The PDK used here is IHP SG13G2 with a modified .lib file: the timing, capacitance and power values were changed, while the .lef, .gds and wire RC files are unchanged. All results below are for the modified .lib, and differ from what the original PDK gives.

<file path="config.mk">
export PLATFORM = ihp-sg13g2
export DESIGN_NAME = pf_iod_eye_monitor_trainer
export DESIGN_NICKNAME = d
export VERILOG_FILES = /design/src/rtl/pf_iod_eye_monitor_trainer.sv
export SDC_FILE = /design/constraint.sdc
export NUM_CORES = 1
export LEC_CHECK = 0
export BUFFER_PORTS_ARGS = -buffer_cell sg13g2_buf_1
export CAP_MARGIN = 10
export CELL_PAD_IN_SITES_DETAIL_PLACEMENT = 0
export CELL_PAD_IN_SITES_GLOBAL_PLACEMENT = 2
export CORE_ASPECT_RATIO = 1.1
export CORE_UTILIZATION = 39
export CTS_CLUSTER_DIAMETER = 200
export CTS_CLUSTER_SIZE = 8
export DETAILED_ROUTE_END_ITERATION = 6
export LIB_FILES = /design/modified/sg13g2_stdcell_typ_1p20V_25C.lib
export PLACE_DENSITY_LB_ADDON = 0.1
export SYNTH_ARGS = -nofsm -noshare
export SYNTH_HDL_FRONTEND = slang
export SYNTH_SLANG_ARGS = --single-unit
</file>
<file path="constraint.sdc">
create_clock -name FAB_CLK -period 1.5 [get_ports FAB_CLK]
set_input_delay 0.15 -clock FAB_CLK [delete_from_list [all_inputs] [get_ports FAB_CLK]]
set_output_delay 0.15 -clock FAB_CLK [all_outputs]
set_load 0.02 [all_outputs]
</file>
<file path="src/rtl/pf_iod_eye_monitor_trainer.sv">
// Fabric-side trainer for the IOD eye monitor / RX delay line: clears the sticky flags, integrates
// them over a window and steps the delay line one tap at a time until neither flag fires LOCK_COUNT times.
module pf_iod_eye_monitor_trainer #(
  parameter int unsigned SETTLE_CYCLES = 8,
  parameter int unsigned SAMPLE_CYCLES = 16,
  parameter int unsigned LOCK_COUNT    = 4,
  parameter logic [6:0]  INIT_TAP      = 7'd1,
  parameter logic [6:0]  MAX_TAP       = 7'd127,
  parameter int unsigned MAX_ITER      = 255
) (
  input  logic       FAB_CLK,
  input  logic       ARST,
  input  logic       TRAIN_START,
  input  logic       EYE_MONITOR_EARLY,
  input  logic       EYE_MONITOR_LATE,
  input  logic       DELAY_LINE_OUT_OF_RANGE,
  output logic       EYE_MONITOR_CLEAR_FLAGS,
  output logic       DELAY_LINE_LOAD,
  output logic       DELAY_LINE_MOVE,
  output logic       DELAY_LINE_DIRECTION,
  output logic [6:0] TAP_COUNT,
  output logic       BUSY,
  output logic       TRAIN_DONE,
  output logic       TRAIN_ERROR
);

  typedef enum logic [3:0] {
    S_IDLE, S_LOAD, S_CLEAR, S_SETTLE, S_SAMPLE, S_DECIDE, S_MOVE, S_LOCKED, S_ERROR
  } state_t;

  state_t      state_q, state_d;
  logic [15:0] cnt_q, cnt_d;
  logic [7:0]  iter_q, iter_d;
  logic [3:0]  bal_q, bal_d;
  logic        acc_e_q, acc_e_d, acc_l_q, acc_l_d;
  logic        dir_q, dir_d;
  logic [6:0]  tap_q, tap_d;
  logic        clear_q, load_q, move_q, busy_q, done_q, err_q;

  always_comb begin
    state_d = state_q;
    cnt_d   = cnt_q;
    iter_d  = iter_q;
    bal_d   = bal_q;
    acc_e_d = acc_e_q;
    acc_l_d = acc_l_q;
    dir_d   = dir_q;
    tap_d   = tap_q;
    case (state_q)
      S_IDLE, S_LOCKED, S_ERROR: begin
        if (TRAIN_START) begin
          state_d = S_LOAD;
          tap_d   = INIT_TAP;
          iter_d  = '0;
          bal_d   = '0;
        end
      end
      S_LOAD: state_d = S_CLEAR;
      S_CLEAR: begin
        acc_e_d = 1'b0;
        acc_l_d = 1'b0;
        cnt_d   = '0;
        state_d = S_SETTLE;
      end
      S_SETTLE: begin
        cnt_d = cnt_q + 16'd1;
        if (cnt_q == 16'(SETTLE_CYCLES - 1)) begin
          cnt_d   = '0;
          state_d = S_SAMPLE;
        end
      end
      S_SAMPLE: begin
        acc_e_d = acc_e_q | EYE_MONITOR_EARLY;
        acc_l_d = acc_l_q | EYE_MONITOR_LATE;
        cnt_d   = cnt_q + 16'd1;
        if (cnt_q == 16'(SAMPLE_CYCLES - 1)) begin
          cnt_d   = '0;
          state_d = S_DECIDE;
        end
      end
      S_DECIDE: begin
        iter_d = iter_q + 8'd1;
        if (DELAY_LINE_OUT_OF_RANGE || (iter_d == 8'(MAX_ITER))) begin
          state_d = S_ERROR;
        end else if (acc_e_q && !acc_l_q) begin
          bal_d = '0;
          if (tap_q == MAX_TAP) begin
            state_d = S_ERROR;
          end else begin
            dir_d   = 1'b1;
            tap_d   = tap_q + 7'd1;
            state_d = S_MOVE;
          end
        end else if (acc_l_q && !acc_e_q) begin
          bal_d = '0;
          if (tap_q == 7'd0) begin
            state_d = S_ERROR;
          end else begin
            dir_d   = 1'b0;
            tap_d   = tap_q - 7'd1;
            state_d = S_MOVE;
          end
        end else if (acc_e_q && acc_l_q) begin
          // Both flags means the sample point straddles edge jitter: re-measure, don't move.
          bal_d   = '0;
          state_d = S_CLEAR;
        end else begin
          bal_d   = bal_q + 4'd1;
          state_d = (bal_d == 4'(LOCK_COUNT)) ? S_LOCKED : S_CLEAR;
        end
      end
      S_MOVE:  state_d = S_CLEAR;
      default: state_d = S_IDLE;
    endcase
  end

  // Outputs are registered from the next state so each pulse lines up with its state.
  always_ff @(posedge FAB_CLK or posedge ARST) begin
    if (ARST) begin
      state_q <= S_IDLE;
      cnt_q   <= '0;
      iter_q  <= '0;
      bal_q   <= '0;
      acc_e_q <= 1'b0;
      acc_l_q <= 1'b0;
      dir_q   <= 1'b0;
      tap_q   <= INIT_TAP;
      clear_q <= 1'b0;
      load_q  <= 1'b0;
      move_q  <= 1'b0;
      busy_q  <= 1'b0;
      done_q  <= 1'b0;
      err_q   <= 1'b0;
    end else begin
      state_q <= state_d;
      cnt_q   <= cnt_d;
      iter_q  <= iter_d;
      bal_q   <= bal_d;
      acc_e_q <= acc_e_d;
      acc_l_q <= acc_l_d;
      dir_q   <= dir_d;
      tap_q   <= tap_d;
      clear_q <= (state_d == S_CLEAR);
      load_q  <= (state_d == S_LOAD);
      move_q  <= (state_d == S_MOVE);
      busy_q  <= !(state_d inside {S_IDLE, S_LOCKED, S_ERROR});
      done_q  <= (state_d == S_LOCKED);
      err_q   <= (state_d == S_ERROR);
    end
  end

  assign EYE_MONITOR_CLEAR_FLAGS = clear_q;
  assign DELAY_LINE_LOAD         = load_q;
  assign DELAY_LINE_MOVE         = move_q;
  assign DELAY_LINE_DIRECTION    = dir_q;
  assign TAP_COUNT               = tap_q;
  assign BUSY                    = busy_q;
  assign TRAIN_DONE              = done_q;
  assign TRAIN_ERROR             = err_q;

endmodule

</file>
<file path="ihp-sg13g2_excerpts/config.mk">
# From ihp-sg13g2/config.mk (excerpt)
# A value set with ?= is a default, which the design's own settings replace.
export DONT_USE_CELLS += \
sg13g2_lgcp_1 \
sg13g2_sighold \
sg13g2_slgcp_1 \
sg13g2_dfrbp_2
export IO_PLACER_V ?= Metal2
export IO_PLACER_H ?= Metal3
export MIN_ROUTING_LAYER    ?= Metal2
export MAX_ROUTING_LAYER    ?= Metal5
</file>
<file path="ihp-sg13g2_excerpts/tech.lef">
# From ihp-sg13g2/lef/sg13g2_tech.lef (excerpt)
LAYER Metal2
  TYPE ROUTING ;
  DIRECTION VERTICAL ;
  PITCH 0.48 ;
  WIDTH 0.20 ;
END Metal2
LAYER Metal3
  TYPE ROUTING ;
  DIRECTION HORIZONTAL ;
  PITCH 0.42 ;
  WIDTH 0.20 ;
END Metal3
LAYER Metal4
  TYPE ROUTING ;
  DIRECTION VERTICAL ;
  PITCH 0.48 ;
  WIDTH 0.20 ;
END Metal4
LAYER Metal5
  TYPE ROUTING ;
  DIRECTION HORIZONTAL ;
  PITCH 0.42 ;
  WIDTH 0.20 ;
END Metal5
# From ihp-sg13g2/lef/sg13g2_stdcell.lef (excerpt)
SITE CoreSite
  CLASS CORE ;
  SIZE 0.48 BY 3.78 ;
END CoreSite
</file>
<file path="ihp-sg13g2_excerpts/setRC.tcl">
# From ihp-sg13g2/setRC.tcl (excerpt)
# kohm/um and pF/um, for estimates until the routed wires are extracted.
set_layer_rc -layer Metal2 -resistance 2.53519E-03 -capacitance 1.69121E-04
set_layer_rc -layer Metal3 -resistance 1.54329E-03 -capacitance 1.82832E-04
set_layer_rc -layer Metal4 -resistance 6.31424E-04 -capacitance 1.66454E-04
set_layer_rc -layer Metal5 -resistance 6.84051E-04 -capacitance 8.57431E-05
set_wire_rc -signal -resistance 2.07259E-03 -capacitance 1.73072E-04
set_wire_rc -clock -resistance 2.48603E-03 -capacitance 1.44812E-04
</file>
<file path="ihp-sg13g2_excerpts/modified/cells.lib">
/* Modified .lib (not the original IHP SG13G2 values) */
/* Excerpt of the modified library that the flow read. Cells: for some kinds of gate, the type with
   the most total area after synthesis of run 1. Some cells of the worst setup path after synthesis
   of run 1 are included. Some of that path's arcs have their delay table, with only the index
   points near the path's slews and loads. Where several tables fit an arc's edges, the slowest sets
   its delay; tables that set no delay on this path are left out. Further tables are examples, with
   their first few index points only. Everything else is left out. */
/* /design/modified/sg13g2_stdcell_typ_1p20V_25C.lib (modified) */
library (sg13g2_stdcell_typ_1p20V_25C) {
  delay_model : table_lookup;
  capacitive_load_unit (1,pf);
  leakage_power_unit : "1pW";
  time_unit : "1ns";
  voltage_unit : "1V";
  nom_voltage : 1.2;
  power_lut_template (POWER_7x7ds1) {
    variable_1 : input_transition_time;
    variable_2 : total_output_net_capacitance;
  }
  lu_table_template (TIMING_DELAY_7x7ds1) {
    variable_1 : input_net_transition;
    variable_2 : total_output_net_capacitance;
  }
  power_lut_template (passive_POWER_7x1ds1) {
    variable_1 : input_transition_time;
  }
  cell (sg13g2_a21o_1) {
    area : 12.7008;
    pin (X) {
      direction : "output";
      function : "((A1*A2)+B1)";
      timing () {
        related_pin : "A1";
        timing_sense : positive_unate;
        timing_type : combinational;
        when : "!B1";
        cell_rise (TIMING_DELAY_7x7ds1) {
          index_1 ("0.0186, 0.0966");
          index_2 ("0.001, 0.0234, 0.039");
          values ( \
            "0.0694611, 0.130256, 0.168107", \
            "0.100313, 0.161215, 0.199048" \
          );
        }
      }
    }
    pin (A1) {
      direction : "input";
      capacitance : 0.00255453;
      rise_capacitance : 0.00254738;
      fall_capacitance : 0.00256168;
    }
    pin (A2) {
      direction : "input";
      capacitance : 0.0026389;
      rise_capacitance : 0.00268031;
      fall_capacitance : 0.00259748;
    }
    pin (B1) {
      direction : "input";
      capacitance : 0.00247373;
      rise_capacitance : 0.0025342;
      fall_capacitance : 0.00241327;
    }
  }
  cell (sg13g2_a21oi_1) {
    area : 9.072;
    cell_leakage_power : 225.52;
    pin (Y) {
      direction : "output";
      function : "!((A1*A2)+B1)";
    }
    pin (A1) {
      direction : "input";
      capacitance : 0.00283308;
      rise_capacitance : 0.00280676;
      fall_capacitance : 0.0028594;
    }
    pin (A2) {
      direction : "input";
      capacitance : 0.00286652;
      rise_capacitance : 0.00291007;
      fall_capacitance : 0.00282297;
    }
    pin (B1) {
      direction : "input";
      capacitance : 0.00270559;
      rise_capacitance : 0.00277187;
      fall_capacitance : 0.00263932;
    }
  }
  cell (sg13g2_and2_1) {
    area : 9.072;
    cell_leakage_power : 282.101;
    pin (X) {
      direction : "output";
      function : "(A*B)";
    }
    pin (A) {
      direction : "input";
      capacitance : 0.00183064;
      rise_capacitance : 0.00183195;
      fall_capacitance : 0.00182933;
    }
    pin (B) {
      direction : "input";
      capacitance : 0.00182601;
      rise_capacitance : 0.00186444;
      fall_capacitance : 0.00178757;
    }
  }
  cell (sg13g2_and4_1) {
    area : 14.5152;
    pin (X) {
      direction : "output";
      function : "(A*B*C*D)";
      timing () {
        related_pin : "C";
        timing_sense : positive_unate;
        timing_type : combinational;
        cell_rise (TIMING_DELAY_7x7ds1) {
          index_1 ("0.0186, 0.0966, 0.174");
          index_2 ("0.001, 0.0234, 0.039");
          values ( \
            "0.137034, 0.221081, 0.266652", \
            "0.165625, 0.249964, 0.295857", \
            "0.187417, 0.272915, 0.318933" \
          );
        }
      }
    }
    pin (A) {
      direction : "input";
      capacitance : 0.00170623;
      rise_capacitance : 0.00169661;
      fall_capacitance : 0.00171586;
    }
    pin (B) {
      direction : "input";
      capacitance : 0.00179697;
      rise_capacitance : 0.00182179;
      fall_capacitance : 0.00177214;
    }
    pin (C) {
      direction : "input";
      capacitance : 0.00179366;
      rise_capacitance : 0.00182518;
      fall_capacitance : 0.00176214;
    }
    pin (D) {
      direction : "input";
      capacitance : 0.00179939;
      rise_capacitance : 0.00183771;
      fall_capacitance : 0.00176106;
    }
  }
  cell (sg13g2_buf_1) {
    area : 7.2576;
    cell_leakage_power : 129.071;
    pin (X) {
      direction : "output";
      function : "A";
    }
    pin (A) {
      direction : "input";
      capacitance : 0.00199178;
      rise_capacitance : 0.0020176;
      fall_capacitance : 0.00196596;
    }
  }
  cell (sg13g2_buf_8) {
    area : 23.5872;
    pin (X) {
      direction : "output";
      function : "A";
      timing () {
        related_pin : "A";
        timing_sense : positive_unate;
        timing_type : combinational;
        cell_rise (TIMING_DELAY_7x7ds1) {
          index_1 ("0.0186, 0.0966");
          index_2 ("0.001, 0.1872");
          values ( \
            "0.0402267, 0.0926719", \
            "0.0674485, 0.12074" \
          );
        }
      }
    }
    pin (A) {
      direction : "input";
      capacitance : 0.00753789;
      rise_capacitance : 0.00766379;
      fall_capacitance : 0.00741199;
    }
  }
  cell (sg13g2_dfrbpq_1) {
    area : 48.9888;
    cell_leakage_power : 592.199;
    pin (Q) {
      direction : "output";
      function : "IQ";
      timing () {
        related_pin : "CLK";
        timing_sense : non_unate;
        timing_type : rising_edge;
        cell_fall (TIMING_DELAY_7x7ds1) {
          index_1 ("0.0186, 0.0966, 0.174");
          index_2 ("0.0234, 0.039");
          values ( \
            "0.242577, 0.282728", \
            "0.286349, 0.326659", \
            "0.315644, 0.35591" \
          );
        }
      }
    }
    pin (CLK) {
      direction : "input";
      capacitance : 0.00202187;
      rise_capacitance : 0.00216763;
      fall_capacitance : 0.00185181;
      internal_power () {
        rise_power (passive_POWER_7x1ds1) {
          index_1 ("0.0186, 0.0966, 0.174");
          values ( \
            "0.0121515, 0.0117266, 0.0117556" \
          );
        }
      }
    }
    pin (D) {
      direction : "input";
      capacitance : 0.00103632;
      rise_capacitance : 0.00102896;
      fall_capacitance : 0.0010437;
    }
    pin (RESET_B) {
      direction : "input";
      capacitance : 0.00371326;
      rise_capacitance : 0.00372051;
      fall_capacitance : 0.00370722;
    }
    ff (IQ,IQN) {
      clear : "RESET_B'";
      clocked_on : "CLK";
      next_state : "D";
    }
  }
  cell (sg13g2_inv_1) {
    area : 5.4432;
    cell_leakage_power : 73.7137;
    pin (Y) {
      direction : "output";
      function : "!(A)";
      timing () {
        related_pin : "A";
        timing_sense : negative_unate;
        timing_type : combinational;
        cell_rise (TIMING_DELAY_7x7ds1) {
          index_1 ("0.0186, 0.0966");
          index_2 ("0.001, 0.0234");
          values ( \
            "0.0127501, 0.0526361", \
            "0.0246967, 0.078975" \
          );
        }
      }
    }
    pin (A) {
      direction : "input";
      capacitance : 0.00286745;
      rise_capacitance : 0.0029192;
      fall_capacitance : 0.00281571;
    }
  }
  cell (sg13g2_mux2_1) {
    area : 18.144;
    cell_leakage_power : 290.68;
    pin (X) {
      direction : "output";
      function : "(!S*A0)+(S*A1)";
      timing () {
        related_pin : "S";
        timing_sense : negative_unate;
        timing_type : combinational;
        when : "(A0 * !A1)";
        cell_rise (TIMING_DELAY_7x7ds1) {
          index_1 ("0.0186, 0.0966, 0.174");
          index_2 ("0.001, 0.0234");
          values ( \
            "0.122496, 0.195892", \
            "0.157795, 0.231302", \
            "0.179747, 0.253227" \
          );
        }
      }
    }
    pin (A0) {
      direction : "input";
      capacitance : 0.00244688;
      rise_capacitance : 0.00248425;
      fall_capacitance : 0.00240951;
    }
    pin (A1) {
      direction : "input";
      capacitance : 0.00253846;
      rise_capacitance : 0.00257567;
      fall_capacitance : 0.00250124;
    }
    pin (S) {
      direction : "input";
      capacitance : 0.00444427;
      rise_capacitance : 0.004485;
      fall_capacitance : 0.00440355;
    }
  }
  cell (sg13g2_nand2_1) {
    area : 7.2576;
    cell_leakage_power : 82.8705;
    pin (Y) {
      direction : "output";
      function : "!(A*B)";
    }
    pin (A) {
      direction : "input";
      capacitance : 0.00222217;
      rise_capacitance : 0.00225428;
      fall_capacitance : 0.00219005;
    }
    pin (B) {
      direction : "input";
      capacitance : 0.00229315;
      rise_capacitance : 0.00238394;
      fall_capacitance : 0.00220235;
    }
  }
  cell (sg13g2_nand3b_1) {
    area : 12.7008;
    pin (Y) {
      direction : "output";
      function : "!(!A_N*B*C)";
      timing () {
        related_pin : "B";
        timing_sense : negative_unate;
        timing_type : combinational;
        cell_fall (TIMING_DELAY_7x7ds1) {
          index_1 ("0.0186, 0.0966, 0.174");
          index_2 ("0.001, 0.0234");
          values ( \
            "0.0382374, 0.130846", \
            "0.055099, 0.153639", \
            "0.0666508, 0.174787" \
          );
        }
      }
    }
    pin (A_N) {
      direction : "input";
      capacitance : 0.00171137;
      rise_capacitance : 0.00173444;
      fall_capacitance : 0.00168829;
    }
    pin (B) {
      direction : "input";
      capacitance : 0.00228928;
      rise_capacitance : 0.00237067;
      fall_capacitance : 0.00220788;
    }
    pin (C) {
      direction : "input";
      capacitance : 0.00230218;
      rise_capacitance : 0.00239559;
      fall_capacitance : 0.00220877;
    }
  }
  cell (sg13g2_nor2_1) {
    area : 7.2576;
    cell_leakage_power : 147.604;
    pin (Y) {
      direction : "output";
      function : "!(A+B)";
      internal_power () {
        related_pin : "B";
        rise_power (POWER_7x7ds1) {
          index_1 ("0.0186, 0.0966, 0.174");
          index_2 ("0.001, 0.0234, 0.039");
          values ( \
            "0.00214703, 0.00254861, 0.00255102", \
            "0.00206685, 0.00230515, 0.00233929", \
            "0.00221496, 0.00228389, 0.00230219" \
          );
        }
      }
    }
    pin (A) {
      direction : "input";
      capacitance : 0.00215888;
      rise_capacitance : 0.00213865;
      fall_capacitance : 0.00217912;
    }
    pin (B) {
      direction : "input";
      capacitance : 0.00207253;
      rise_capacitance : 0.00212487;
      fall_capacitance : 0.00202019;
    }
  }
  cell (sg13g2_nor2_2) {
    area : 10.8864;
    pin (Y) {
      direction : "output";
      function : "!(A+B)";
      timing () {
        related_pin : "A";
        timing_sense : negative_unate;
        timing_type : combinational;
        cell_rise (TIMING_DELAY_7x7ds1) {
          index_1 ("0.0186, 0.0966");
          index_2 ("0.001, 0.0234, 0.039");
          values ( \
            "0.0378188, 0.101955, 0.145498", \
            "0.060219, 0.131422, 0.175729" \
          );
        }
      }
    }
    pin (A) {
      direction : "input";
      capacitance : 0.00412036;
      rise_capacitance : 0.0040879;
      fall_capacitance : 0.00415282;
    }
    pin (B) {
      direction : "input";
      capacitance : 0.00397907;
      rise_capacitance : 0.0040833;
      fall_capacitance : 0.00387483;
    }
  }
  cell (sg13g2_o21ai_1) {
    area : 9.072;
    cell_leakage_power : 241.882;
    pin (Y) {
      direction : "output";
      function : "!((A1+A2)*B1)";
      timing () {
        related_pin : "A1";
        timing_sense : negative_unate;
        timing_type : combinational;
        cell_rise (TIMING_DELAY_7x7ds1) {
          index_1 ("0.0186, 0.0966, 0.174");
          index_2 ("0.001, 0.0234");
          values ( \
            "0.0614942, 0.205737", \
            "0.0877204, 0.235549", \
            "0.104773, 0.261064" \
          );
        }
      }
      internal_power () {
        related_pin : "B1";
        rise_power (POWER_7x7ds1) {
          index_1 ("0.0186, 0.0966, 0.174");
          index_2 ("0.001, 0.0234");
          values ( \
            "0.00181245, 0.00236207", \
            "0.00164831, 0.00210947", \
            "0.001807, 0.00195466" \
          );
        }
      }
    }
    pin (A1) {
      direction : "input";
      capacitance : 0.00262981;
      rise_capacitance : 0.00270206;
      fall_capacitance : 0.00255756;
    }
    pin (A2) {
      direction : "input";
      capacitance : 0.00260567;
      rise_capacitance : 0.00275148;
      fall_capacitance : 0.00245985;
    }
    pin (B1) {
      direction : "input";
      capacitance : 0.00250351;
      rise_capacitance : 0.0025737;
      fall_capacitance : 0.00243332;
    }
  }
  cell (sg13g2_or2_1) {
    area : 9.072;
    cell_leakage_power : 116.044;
    pin (X) {
      direction : "output";
      function : "(A+B)";
      timing () {
        related_pin : "A";
        timing_sense : positive_unate;
        timing_type : combinational;
        cell_rise (TIMING_DELAY_7x7ds1) {
          index_1 ("0.0186, 0.0966, 0.174");
          index_2 ("0.001, 0.0234, 0.039");
          values ( \
            "0.0360747, 0.0782982, 0.106095", \
            "0.0598595, 0.102418, 0.130249", \
            "0.0751981, 0.118313, 0.146118" \
          );
        }
      }
    }
    pin (A) {
      direction : "input";
      capacitance : 0.00269094;
      rise_capacitance : 0.00268064;
      fall_capacitance : 0.00270123;
    }
    pin (B) {
      direction : "input";
      capacitance : 0.00250386;
      rise_capacitance : 0.00256037;
      fall_capacitance : 0.00244734;
    }
  }
  cell (sg13g2_xnor2_1) {
    area : 14.5152;
    cell_leakage_power : 274.621;
    pin (Y) {
      direction : "output";
      function : "!(A^B)";
      timing () {
        related_pin : "A";
        timing_sense : non_unate;
        timing_type : combinational;
        cell_rise (TIMING_DELAY_7x7ds1) {
          index_1 ("0.0186, 0.0966, 0.174");
          index_2 ("0.001, 0.0234, 0.039");
          values ( \
            "0.0516763, 0.177094, 0.26253", \
            "0.0778409, 0.207654, 0.293435", \
            "0.0940948, 0.234049, 0.320571" \
          );
        }
      }
    }
    pin (A) {
      direction : "input";
      capacitance : 0.00483474;
      rise_capacitance : 0.00486328;
      fall_capacitance : 0.0048062;
    }
    pin (B) {
      direction : "input";
      capacitance : 0.00437595;
      rise_capacitance : 0.00439426;
      fall_capacitance : 0.00435763;
    }
  }
}
</file>
Results with the modified .lib:
==> Use of the excerpt's cells after synthesis of run 1 <==
{ "synth_cell_usage": {"columns": ["lib_cell", "count", "area_um2"], "rows": [
  ["dfrbpq_1", 47, 2302.5],
  ["o21ai_1", 54, 489.9],
  ["nor2_1", 41, 297.6],
  ["nand2_1", 32, 232.2],
  ["a21oi_1", 20, 181.4],
  ["and2_1", 13, 117.9],
  ["inv_1", 17, 92.5],
  ["mux2_1", 5, 90.7],
  ["a21o_1", 6, 76.2],
  ["and4_1", 5, 72.6],
  ["buf_1", 9, 65.3],
  ["xnor2_1", 4, 58.1],
  ["or2_1", 6, 54.4],
  ["nand3b_1", 3, 38.1],
  ["buf_8", 1, 23.6],
  ["nor2_2", 1, 10.9],
  ["types not in the excerpt (14)", 69, 709.2],
  ["all cells", 333, 4913.2]
]} }

==> Slew, load and delay along the worst setup path after synthesis of run 1 <==
OpenSTA, ideal clock, no wires.
{ "synth_path_start": {"path_kind": "register to register", "launch_clk_at_ns": 0.0000} }
{ "synth_path_arcs": {"columns": ["lib_cell", "arc", "edge_in_out", "input_transition_ns", "fanout", "output_load_pF", "cell_delay_ns"], "rows": [
  ["dfrbpq_1", "CLK -> Q", "rise -> fall", 0.0000, 9, 0.0375, 0.2683],
  ["nand2b_2", "A_N -> Y", "fall -> fall", 0.1398, 7, 0.0180, 0.1196],
  ["nor2_2", "A -> Y", "fall -> rise", 0.0470, 8, 0.0190, 0.0995],
  ["and3_1", "B -> X", "rise -> rise", 0.0927, 3, 0.0074, 0.1516],
  ["a21o_1", "A1 -> X", "rise -> rise", 0.0502, 3, 0.0064, 0.0965],
  ["and4_1", "C -> X", "rise -> rise", 0.0360, 2, 0.0122, 0.1853],
  ["buf_8", "A -> X", "rise -> rise", 0.0755, 10, 0.0255, 0.0671],
  ["nand3b_1", "B -> Y", "rise -> fall", 0.0207, 1, 0.0044, 0.0528],
  ["mux2_1", "S -> X", "fall -> rise", 0.0437, 1, 0.0010, 0.1340]
]} }
{ "synth_path_end": {"arrival_time_ns": 1.1746, "required_time_ns": 1.3631, "path_slack_ns": 0.1885} }

Results with the modified .lib:
==> reports/metrics.yaml, run 1 <==
critical_path:
  cp_slowest_stage_delay_ns: 0.29
  worstPathArrival_ns: 1.40
  r2r_start: "state_q[1]$_DFF_PP0_"
  path_cells: "mux2_1 -> a221oi_1 -> and2_1 -> and4_1 -> mux2_1 -> o21ai_1"
  cp.required_ns: 1.51
  worstSetupPathType: "flop to flop"
  critPathLaunchType: "flop"
  critPathCaptureType: "flop"
  crit_top_cell: "mux2_1"
  cp_slowest_cell: "dfrbpq_1"
  critPathLaunch: "state_q[1]$_DFF_PP0_"
  path_max_fanout: 7
floorplanning:
  die_w_microns: 142
  io_pins: 20
  core-area_sq_mm: 0.0121
  fp-row-count: 30
  die_h_microns: 153
  design.die.area_sq_mm: 0.0217
  n_tap_cell: 0
  start_util_pct: 40.7
detailed_routing:
  dr_total_vias: 2435
  first_pass_iters: 6
  ant_nets: 0
  wire_per_inst_microns: 23.8
  vias_per_cell: 6.32
  dr.first_iter.drc_count: 117
  drc: 0
  wirelength_mm: 9.16
timing:
  setup_viol: 0
  finalClockSkew_ns: 0.00583
  setup_tns_ns: 0
  drv_fanout: 0
  max_freq_mhz: 719
  rsz0062_at_grt: "no"
  finalCritPeriodShare_pct: 92.7
  hold_viol: 0
  slew_headroom_pct: 91.4
  fin_crit_ns: 1.39
  tightest_slew_ns: 0.215
  finalMaxSlewViolations: 0
outcome:
  status: "finished clean"
job:
  drv_cap: 0
grt:
  grt_pass1_vias: 2581
  antenna_found_initial: 0
  grt_usage_pct: 6.31
  grt_max_degree: 9
  grt-ovfl-total: 0
  grt_pass1_wl_mm: 15.6
cells_and_area:
  final_area_sq_mm: 0.00533
  final_layout_size_suffix_gt1_share_pct: 3.12
  regArea_sq_mm: 0.00230
  nets: 392
  post-route-util_pct: 44.1
  syn2layout_area_growth_pct: 8.57
  fillers: 771
  multi_input_area_sq_mm: 0.00240
  n_antenna_cell: 0
synthesis:
  syn_avg_cell_area_sq_um: 14.8
  ys_types: 30
  yosys_warnings: 1
  synth_top_cells_by_count: "54 x o21ai_1, 47 x dfrbpq_1, 41 x nor2_1"
  synthesis.nets: 339
  netlist_top_cells_area: "dfrbpq_1 47%, o21ai_1 10%, nor2_1 6.1%"
  ys_seq_area_share_pct: 46.9
  yosys.area.top_type: "dfrbpq_1"
  synthesis.area_sq_mm: 0.00491
  ys_ff_latch: 47
  synth_most_common_cell: "o21ai_1"
  synth_top_cell_area_share_pct: 46.9
  synth_cells: 333
  synth_ff_type: "dfrbpq_1"
placement:
  dp_hpwl_mm: 7.06
  dpl_cell_area_sq_mm: 0.00520
  gp_congestion: 0.458
  io_buffer_count: 19
clock_network:
  path_clk_slew_ns: 0.03
  clk_latency_ns: 0.15
  clock_sinks: 47
  ctsHoldBuffers: 0
  root_buffer: "buf_4"
  cts_resized: 0
  numCtsBuffers: 9
  h-tree-depth: 3
  post-cts-setup-buffers: 0
  cts_tree: "built"
  clock_path_buffers: 2
pwr:
  p_leak_uw: 0.737
  power_density_mw_per_mm2: 710
  peakVddDrop_v: 0.0151
worst_hold_path:
  hold_path_class: "input port to flop"
  hp-start: "EYE_MONITOR_EARLY"
## flip-flops by register name, summed over array words and instances, names as in the netlist
signal,count
cnt_q,16
DELAY_LINE_MOVE,1
EYE_MONITOR_CLEAR_FLAGS,1
BUSY,1
TRAIN_DONE,1
acc_e_q,1
bal_q,4
TAP_COUNT,7
iter_q,8
state_q,3
acc_l_q,1
DELAY_LINE_LOAD,1
DELAY_LINE_DIRECTION,1
TRAIN_ERROR,1
## stage by stage
step           setup WS [ns]  total power (uW)  hold WS [ns]  instances
2_1_floorplan          0.188              2950         0.279        333
3_3_place_gp           0.128              3270         0.310        375
3_5_place_dp           0.121              3270         0.307        375
4_1_cts               0.0988              3810         0.164        385
5_1_grt              0.00131              4030         0.164        385
6_report               0.110              3780         0.172        385
## path summary, 6_finish.rpt
| check | endpoint | slack, ns | cells after the start |
|---|---|---|---|
| min in group asynchronous | iter_q[3]$_DFFE_PP0P_ | 0.23 | 2 |
| hold / removal | acc_e_q$_DFFE_PP0P_ | 0.17 | 3 |
| setup reg to reg | TAP_COUNT[4]$_DFFE_PP0P_ | 0.11 | 6 |
| hold reg to reg | iter_q[7]$_DFFE_PP0P_ | 0.31 | 1 |
| setup / recovery | TAP_COUNT[4]$_DFFE_PP0P_ | 0.11 | 6 |
| max in group asynchronous | bal_q[3]$_DFFE_PP0P_ | 0.94 | 4 |
## critical path, delay by kind of cell, from the launching register on
kind | cells | cell delay [ns]
AOI/OAI and AO/OA | 2 | 0.22
muxes | 2 | 0.41
and+or+nand+nor | 2 | 0.33
DFF | 1 | 0.29
## area by class of cell
class	instances	share of cell area [%]
Clock buffer	10	2.59
Inverter	17	1.73
Multi-Input combinational cell	256	45.0
Sequential cell	47	43.2
Timing Repair Buffer	55	7.48
## cells by family (layout without fill, tap and decap cells)
family,Yosys count,in the layout,synth area share (%)
multiplexers,5,5,1.85
AND/OR/NAND/NOR,160,160,29.0
XOR/XNOR,5,5,1.48
flip-flops,47,47,46.9
buffers and inverters,30,82,4.25
AO/OA/AOI/OAI,86,86,16.6
## per-layer routing
metal,GRT usage (%),routed length [microns],up-vias
Metal1,-,-,1303
Metal3,8.93,3570,38
Metal4,0,126,2
Metal2,17.1,5460,1092
Metal5,0,1,-
## report_power, final
| part | internal (uW) | switching [uW] |
|---|---|---|
| Clock | 292 | 234 |
| Combinational | 421 | 562 |
| Sequential | 2160 | 113 |
| Total | 2880 | 909 |
## layout by cell type (no fill, tap or decap), types with 2 or more instances in the layout
cell      netlist  layout
nand3b_1        3       3
and4_1          5       5
nand3_1        15      15
xnor2_1         4       4
nor2_1         41      41
nor4_1          7       7
nand2b_1        6       6
dfrbpq_1       47      47
inv_1          17      17
buf_4           0       9
nand2b_2        2       2
a21o_1          6       6
nand4_1         9       9
and2_1         13      13
a21oi_1        20      20
mux2_1          5       5
or2_1           6       6
nor3_1          6       6
a22oi_1         5       5
buf_1           9      56
o21ai_1        54      54
nor2b_1         8       8
nand2_1        32      32
and3_1          4       4
No activity file was read; power rests on OpenSTA's default activity.
==> run 2, diff against run 1 <==
--- a/config.mk
+++ b/config.mk
@@ -10,6 +10,7 @@
 export CELL_PAD_IN_SITES_DETAIL_PLACEMENT = 0
 export CELL_PAD_IN_SITES_GLOBAL_PLACEMENT = 2
 export CORE_ASPECT_RATIO = 1.1
+export CORE_MARGIN = 30
 export CORE_UTILIZATION = 39
 export CTS_CLUSTER_DIAMETER = 200
 export CTS_CLUSTER_SIZE = 8
Results with the modified .lib:
==> run 2 against run 1 <==
Net effect:
- clock power is 1% lower
- first-iteration DRC count is 4.3% higher
- total power is 1.0% lower
- clock skew is 0.0029 ns lower
- final cell count is 1.3% lower
- final area is 0.51% lower
- routed wire length is 1.9% lower
- sequential power hardly changed
- critical path depth is 2 higher
- register-to-register slack hardly changed
- sequential cell count stayed put
- utilization is 1.6 points lower
- critical endpoint is now TAP_COUNT[6]$_DFFE_PP0P_
- largest power group unchanged
==> reports/metrics.yaml, run 2 (synthesis gave the netlist of run 1 again) <==
outcome:
  status: "finished clean"
cells_and_area:
  syn2layout_area_growth_pct: 8.01
  largest_register_ffs: 16
  final_layout_size_suffix_gt1_share_pct: 4.74
  most-common-layout-cells: "54 x o21ai_1, 48 x buf_1, 45 x dfrbpq_1"
  regMostFlops: "cnt_q"
  multi_input_area_sq_mm: 0.00240
  final_common_cell: "o21ai_1"
  regArea_sq_mm: 0.00231
  nets: 387
  n_antenna_cell: 0
  post-route-util_pct: 42.5
  fillers: 808
pwr:
  p_leak_uw: 0.780
  p_seq_share_pct: 61.0
  power_density_mw_per_mm2: 706
  intPower_uw: 2860
  power_frac_comb_pct: 25.1
  finalPower_uw: 3750
  peakVddDrop_v: 0.00649
  p_clk_share_pct: 13.9
  p_sw_share_pct: 23.6
  p_switching_uw: 885
worst_hold_path:
  min_path_cells: 3
  hold_path_class: "input port to flop"
clock_network:
  h-tree-depth: 3
  cts_tree: "built"
  root_buffer: "buf_4"
  path_clk_slew_ns: 0.03
  clk_latency_ns: 0.15
  clock_sinks: 47
  numCtsBuffers: 9
  clock_path_buffers: 2
grt:
  grt_pass1_vias: 2389
  grt_max_degree: 9
  grt-ovfl-total: 0
  grt_usage_pct: 4.21
  antenna_found_initial: 0
  grt_pass1_wl_mm: 14.5
placement:
  io_buffer_count: 19
  gp_congestion: 0.478
  dp_hpwl_mm: 6.91
floorplanning:
  n_tap_cell: 0
  io_pins: 20
  die_w_microns: 167
  die_h_microns: 178
  design.die.area_sq_mm: 0.0297
  core-area_sq_mm: 0.0125
  start_util_pct: 39.3
  fp-row-count: 31
timing:
  slew_headroom_pct: 90.4
  finalClockSkew_ns: 0.00289
  fin_crit_ns: 1.38
  finalCritPeriodShare_pct: 92.1
  whs_ns: 0.175
  drv_fanout: 0
  setup_tns_ns: 0
  rsz0062_at_grt: "no"
  max_freq_mhz: 724
  setup_viol: 0
  tightest_slew_ns: 0.241
  hold_viol: 0
  finalMaxSlewViolations: 0
detailed_routing:
  vias_per_cell: 6.29
  drc: 0
  ant_nets: 0
  first_pass_iters: 4
  wire_per_inst_microns: 23.6
  wirelength_mm: 8.98
  dr_total_vias: 2389
  dr.first_iter.drc_count: 122
critical_path:
  critPathLaunchType: "flop"
  cp.required_ns: 1.52
  worstPathArrival_ns: 1.40
  worst-r2r-cell-count: 8
  worstSetupPathType: "flop to flop"
  critPathCaptureType: "flop"
  path_max_fanout: 8
job:
  drv_cap: 0
## run 2: changes by cell type in the layout (fill, tap and decap cells not counted)
cell      delta
buf_1        -8
buf_2        +3
dfrbpq_1     -2
dfrbpq_2     +2
and3_1       -1
and3_2       +1
## run 2: critical path, stage by stage, from the launching register on
cell	delay, ns
dfrbpq_1	0.23
nand2b_2	0.11
nor2_2	0.09
and3_1	0.17
a21o_1	0.11
and4_1	0.19
buf_1	0.12
nand3b_1	0.08
mux2_1	0.14
## run 2: final timing paths
path,slack [ns],to,from
max in group asynchronous,0.87,cnt_q[3]$_DFFE_PP0P_,ARST
max,0.12,TAP_COUNT[6]$_DFFE_PP0P_,TRAIN_ERROR$_DFF_PP0_
min,0.18,acc_e_q$_DFFE_PP0P_,EYE_MONITOR_EARLY
min in group asynchronous,0.25,DELAY_LINE_LOAD$_DFF_PP0_,ARST
max reg2reg,0.12,TAP_COUNT[6]$_DFFE_PP0P_,TRAIN_ERROR$_DFF_PP0_
min reg2reg,0.31,cnt_q[15]$_DFFE_PP0P_,cnt_q[15]$_DFFE_PP0P_
## run 2: final cells by class
type                       count  share of cell area [%]
clock buffer                  10                    2.60
timing repair buffer          50                    6.94
multi-input combinational    256                    45.3
sequential                    47                    43.5
inverter                      17                    1.74
## run 2: metrics by stage
stage               worst slack (ns)  cell area (sq um)  instances
floorplan                      0.188               4910        333
global placement               0.128               5150        368
detailed placement            0.0781               5150        368
CTS                           0.0678               5290        378
global route                0.000764               5310        380
finish                         0.118               5310        380
## run 2: what timing repair did
| action | CTS | global route |
|---|---|---|
| gates resized for setup | 0 | 3 |
| endpoints found under the setup margin | 0 | 7 |
| setup buffers | 0 | 2 |
| hold buffers | 0 | 0 |
## run 2: routing by layer
layer / vias up / global-route usage [%] / routed length [microns]
Metal5: - / 0 / 23
Metal1: 1292 / - / -
Metal3: 32 / 6.78 / 3950
Metal4: 2 / 0 / 131
Metal2: 1063 / 10.5 / 4880
## run 2: power groups by stage
stage          sequential [uW]  clock [uW]  combinational (uW)
4_1_cts                   2280         551                 954
3_5_place_dp              2300           0                 950
5_1_grt                   2300         594                1070
3_3_place_gp              2300           0                 962
6_report                  2280         520                 942
2_1_floorplan             2290           0                 659
==> run 3, diff against run 2 <==
--- a/config.mk
+++ b/config.mk
@@ -10,7 +10,7 @@
 export CELL_PAD_IN_SITES_DETAIL_PLACEMENT = 0
 export CELL_PAD_IN_SITES_GLOBAL_PLACEMENT = 2
 export CORE_ASPECT_RATIO = 1.1
-export CORE_MARGIN = 30
+export CORE_MARGIN = 20
 export CORE_UTILIZATION = 39
 export CTS_CLUSTER_DIAMETER = 200
 export CTS_CLUSTER_SIZE = 8
Results with the modified .lib:
==> run 3 against run 2 <==
Net effect:
- sequential power hardly changed
- final cell count up 1.6%
- non-clock buffer count up 6
- maximum frequency is 0.34% higher
- combinational power rose by 1%
- hold slack lost 0.0056 ns
- global-route usage up 1.5 points
- largest cell class unchanged
==> reports/metrics.yaml, run 3 (synthesis gave the netlist of run 1 again) <==
timing:
  max_freq_mhz: 726
  tightest_slew_ns: 0.220
  finalCritPeriodShare_pct: 91.8
  setup_viol: 0
  whs_ns: 0.170
  setup_tns_ns: 0
  rsz0062_at_grt: "no"
  finalMaxSlewViolations: 0
  drv_fanout: 0
  layout_setup_ws_ns: 0.123
  slew_headroom_pct: 91.2
  hold_viol: 0
  finalClockSkew_ns: 0.00586
  fin_crit_ns: 1.38
pwr:
  finalPower_uw: 3770
  p_leak_uw: 0.729
  p_clk_share_pct: 14.2
  power_density_mw_per_mm2: 705
  p_sw_share_pct: 23.9
  p_seq_share_pct: 60.5
  power_frac_comb_pct: 25.3
  intPower_uw: 2870
  peakVddDrop_v: 0.00428
  p_switching_uw: 900
cells_and_area:
  final_layout_size_suffix_gt1_share_pct: 3.37
  n_antenna_cell: 0
  most-common-layout-cells: "56 x buf_1, 54 x o21ai_1, 47 x dfrbpq_1"
  nets: 393
  regMostFlops: "cnt_q"
  final_area_sq_mm: 0.00534
  syn2layout_area_growth_pct: 8.75
  largest_register_ffs: 16
  final_common_cell: "buf_1"
critical_path:
  path_max_fanout: 6
  critPathLaunchType: "flop"
  critPathCaptureType: "flop"
  worstSetupPathType: "flop to flop"
  worst-r2r-cell-count: 6
  timing.rr.end: "TAP_COUNT[4]$_DFFE_PP0P_"
  r2r_start: "state_q[1]$_DFF_PP0_"
  worstPathArrival_ns: 1.39
  cp.required_ns: 1.51
  r2r_slack_ns: 0.12
grt:
  grt_max_degree: 9
  antenna_found_initial: 0
  grt_pass1_wl_mm: 14.9
  globalRoutemetal3Util_pct: 8.32
  grt_usage_pct: 5.73
  busiest_layer: "Metal2"
  grt-ovfl-total: 0
  use_metal4_pct: 0
  grt_pass1_vias: 2491
  use_metal2_pct: 15.6
clock_network:
  cts_resized: 0
  root_buffer: "buf_4"
  clock_sinks: 47
  numCtsBuffers: 9
  ctsHoldBuffers: 0
  post-cts-setup-buffers: 0
  clk_latency_ns: 0.16
  cts_tree: "built"
  path_clk_slew_ns: 0.03
  clock_path_buffers: 2
  h-tree-depth: 3
detailed_routing:
  dr.first_iter.drc_count: 122
  wirelength_mm: 9.14
  first_pass_iters: 6
  wire_per_inst_microns: 23.7
  drc: 0
  dr_total_vias: 2406
  ant_nets: 0
  vias_per_cell: 6.23
floorplanning:
  core-area_sq_mm: 0.0121
  io_pins: 20
  die_h_microns: 158
  fp-row-count: 30
  n_tap_cell: 0
  die_w_microns: 147
  design.die.area_sq_mm: 0.0232
  start_util_pct: 40.7
placement:
  gp_congestion: 0.470
  io_buffer_count: 19
  place_ws_ns: 0.111
  dp_hpwl_mm: 7.05
  dpl_cell_area_sq_mm: 0.00521
job:
  drv_cap: 0
worst_hold_path:
  hold_path_class: "input port to flop"
  hp-start: "EYE_MONITOR_EARLY"
  hold_path_end: "acc_e_q$_DFFE_PP0P_"
  min_path_cells: 3
outcome:
  status: "finished clean"
==> run 3: cell count changes in the layout (fill, tap and decap cells not counted) <==
cell,change
dfrbpq_1,+2
dfrbpq_2,-2
and3_2,-1
buf_2,-2
buf_1,+8
and3_1,+1
==> run 3: power by group through the flow <==
| stage | logic [uW] | registers (uW) | clock network [uW] |
|---|---|---|---|
| finish | 953 | 2280 | 535 |
| floorplan | 659 | 2290 | 0 |
| global placement | 969 | 2300 | 0 |
| detailed placement | 961 | 2300 | 0 |
| global route | 1080 | 2310 | 598 |
| CTS | 966 | 2280 | 557 |
==> run 3: cell type report <==
class                   count  area, sq um
clock buffers              10          138
flip-flops and latches     47         2300
inverters                  17         92.5
multi-input cells         256         2400
repair buffers             56          408
fillers                   783         6740
==> run 3: worst max-delay path by stage <==
| stage | startpoint | endpoint | slack, ns | cells after the start |
|---|---|---|---|---|
| final | state_q[1]$_DFF_PP0_ | TAP_COUNT[4]$_DFFE_PP0P_ | 0.12 | 6 |
| after global routing | state_q[1]$_DFF_PP0_ | TAP_COUNT[4]$_DFFE_PP0P_ | 0.006 | 8 |
| after CTS | state_q[1]$_DFF_PP0_ | TAP_COUNT[4]$_DFFE_PP0P_ | 0.11 | 6 |
| after detailed placement | state_q[1]$_DFF_PP0_ | TAP_COUNT[4]$_DFFE_PP0P_ | 0.11 | 6 |
| after global placement | state_q[1]$_DFF_PP0_ | TAP_COUNT[4]$_DFFE_PP0P_ | 0.15 | 8 |
| after floorplan | TRAIN_ERROR$_DFF_PP0_ | TAP_COUNT[6]$_DFFE_PP0P_ | 0.19 | 8 |
==> run 3: routing by layer <==
metal / vias up / routed length (microns)
Metal3: 25 / 3720
Metal5: - / 0
Metal1: 1298 / -
Metal2: 1083 / 5310
Metal4: 0 / 115
==> run 3: per-stage QoR <==
step           utilization (%)  std cells
2_1_floorplan                -        333
3_3_place_gp              43.1        376
3_5_place_dp              43.1        376
4_1_cts                   44.2        386
5_1_grt                   44.2        386
6_report                  44.2        386
==> run 3: critical path: stages (launching register included) <==
cell and delay [ns]:
dfrbpq_1 0.28, mux2_1 0.21, a221oi_1 0.16, and2_1 0.12, and4_1 0.21, mux2_1 0.19
o21ai_1 0.07
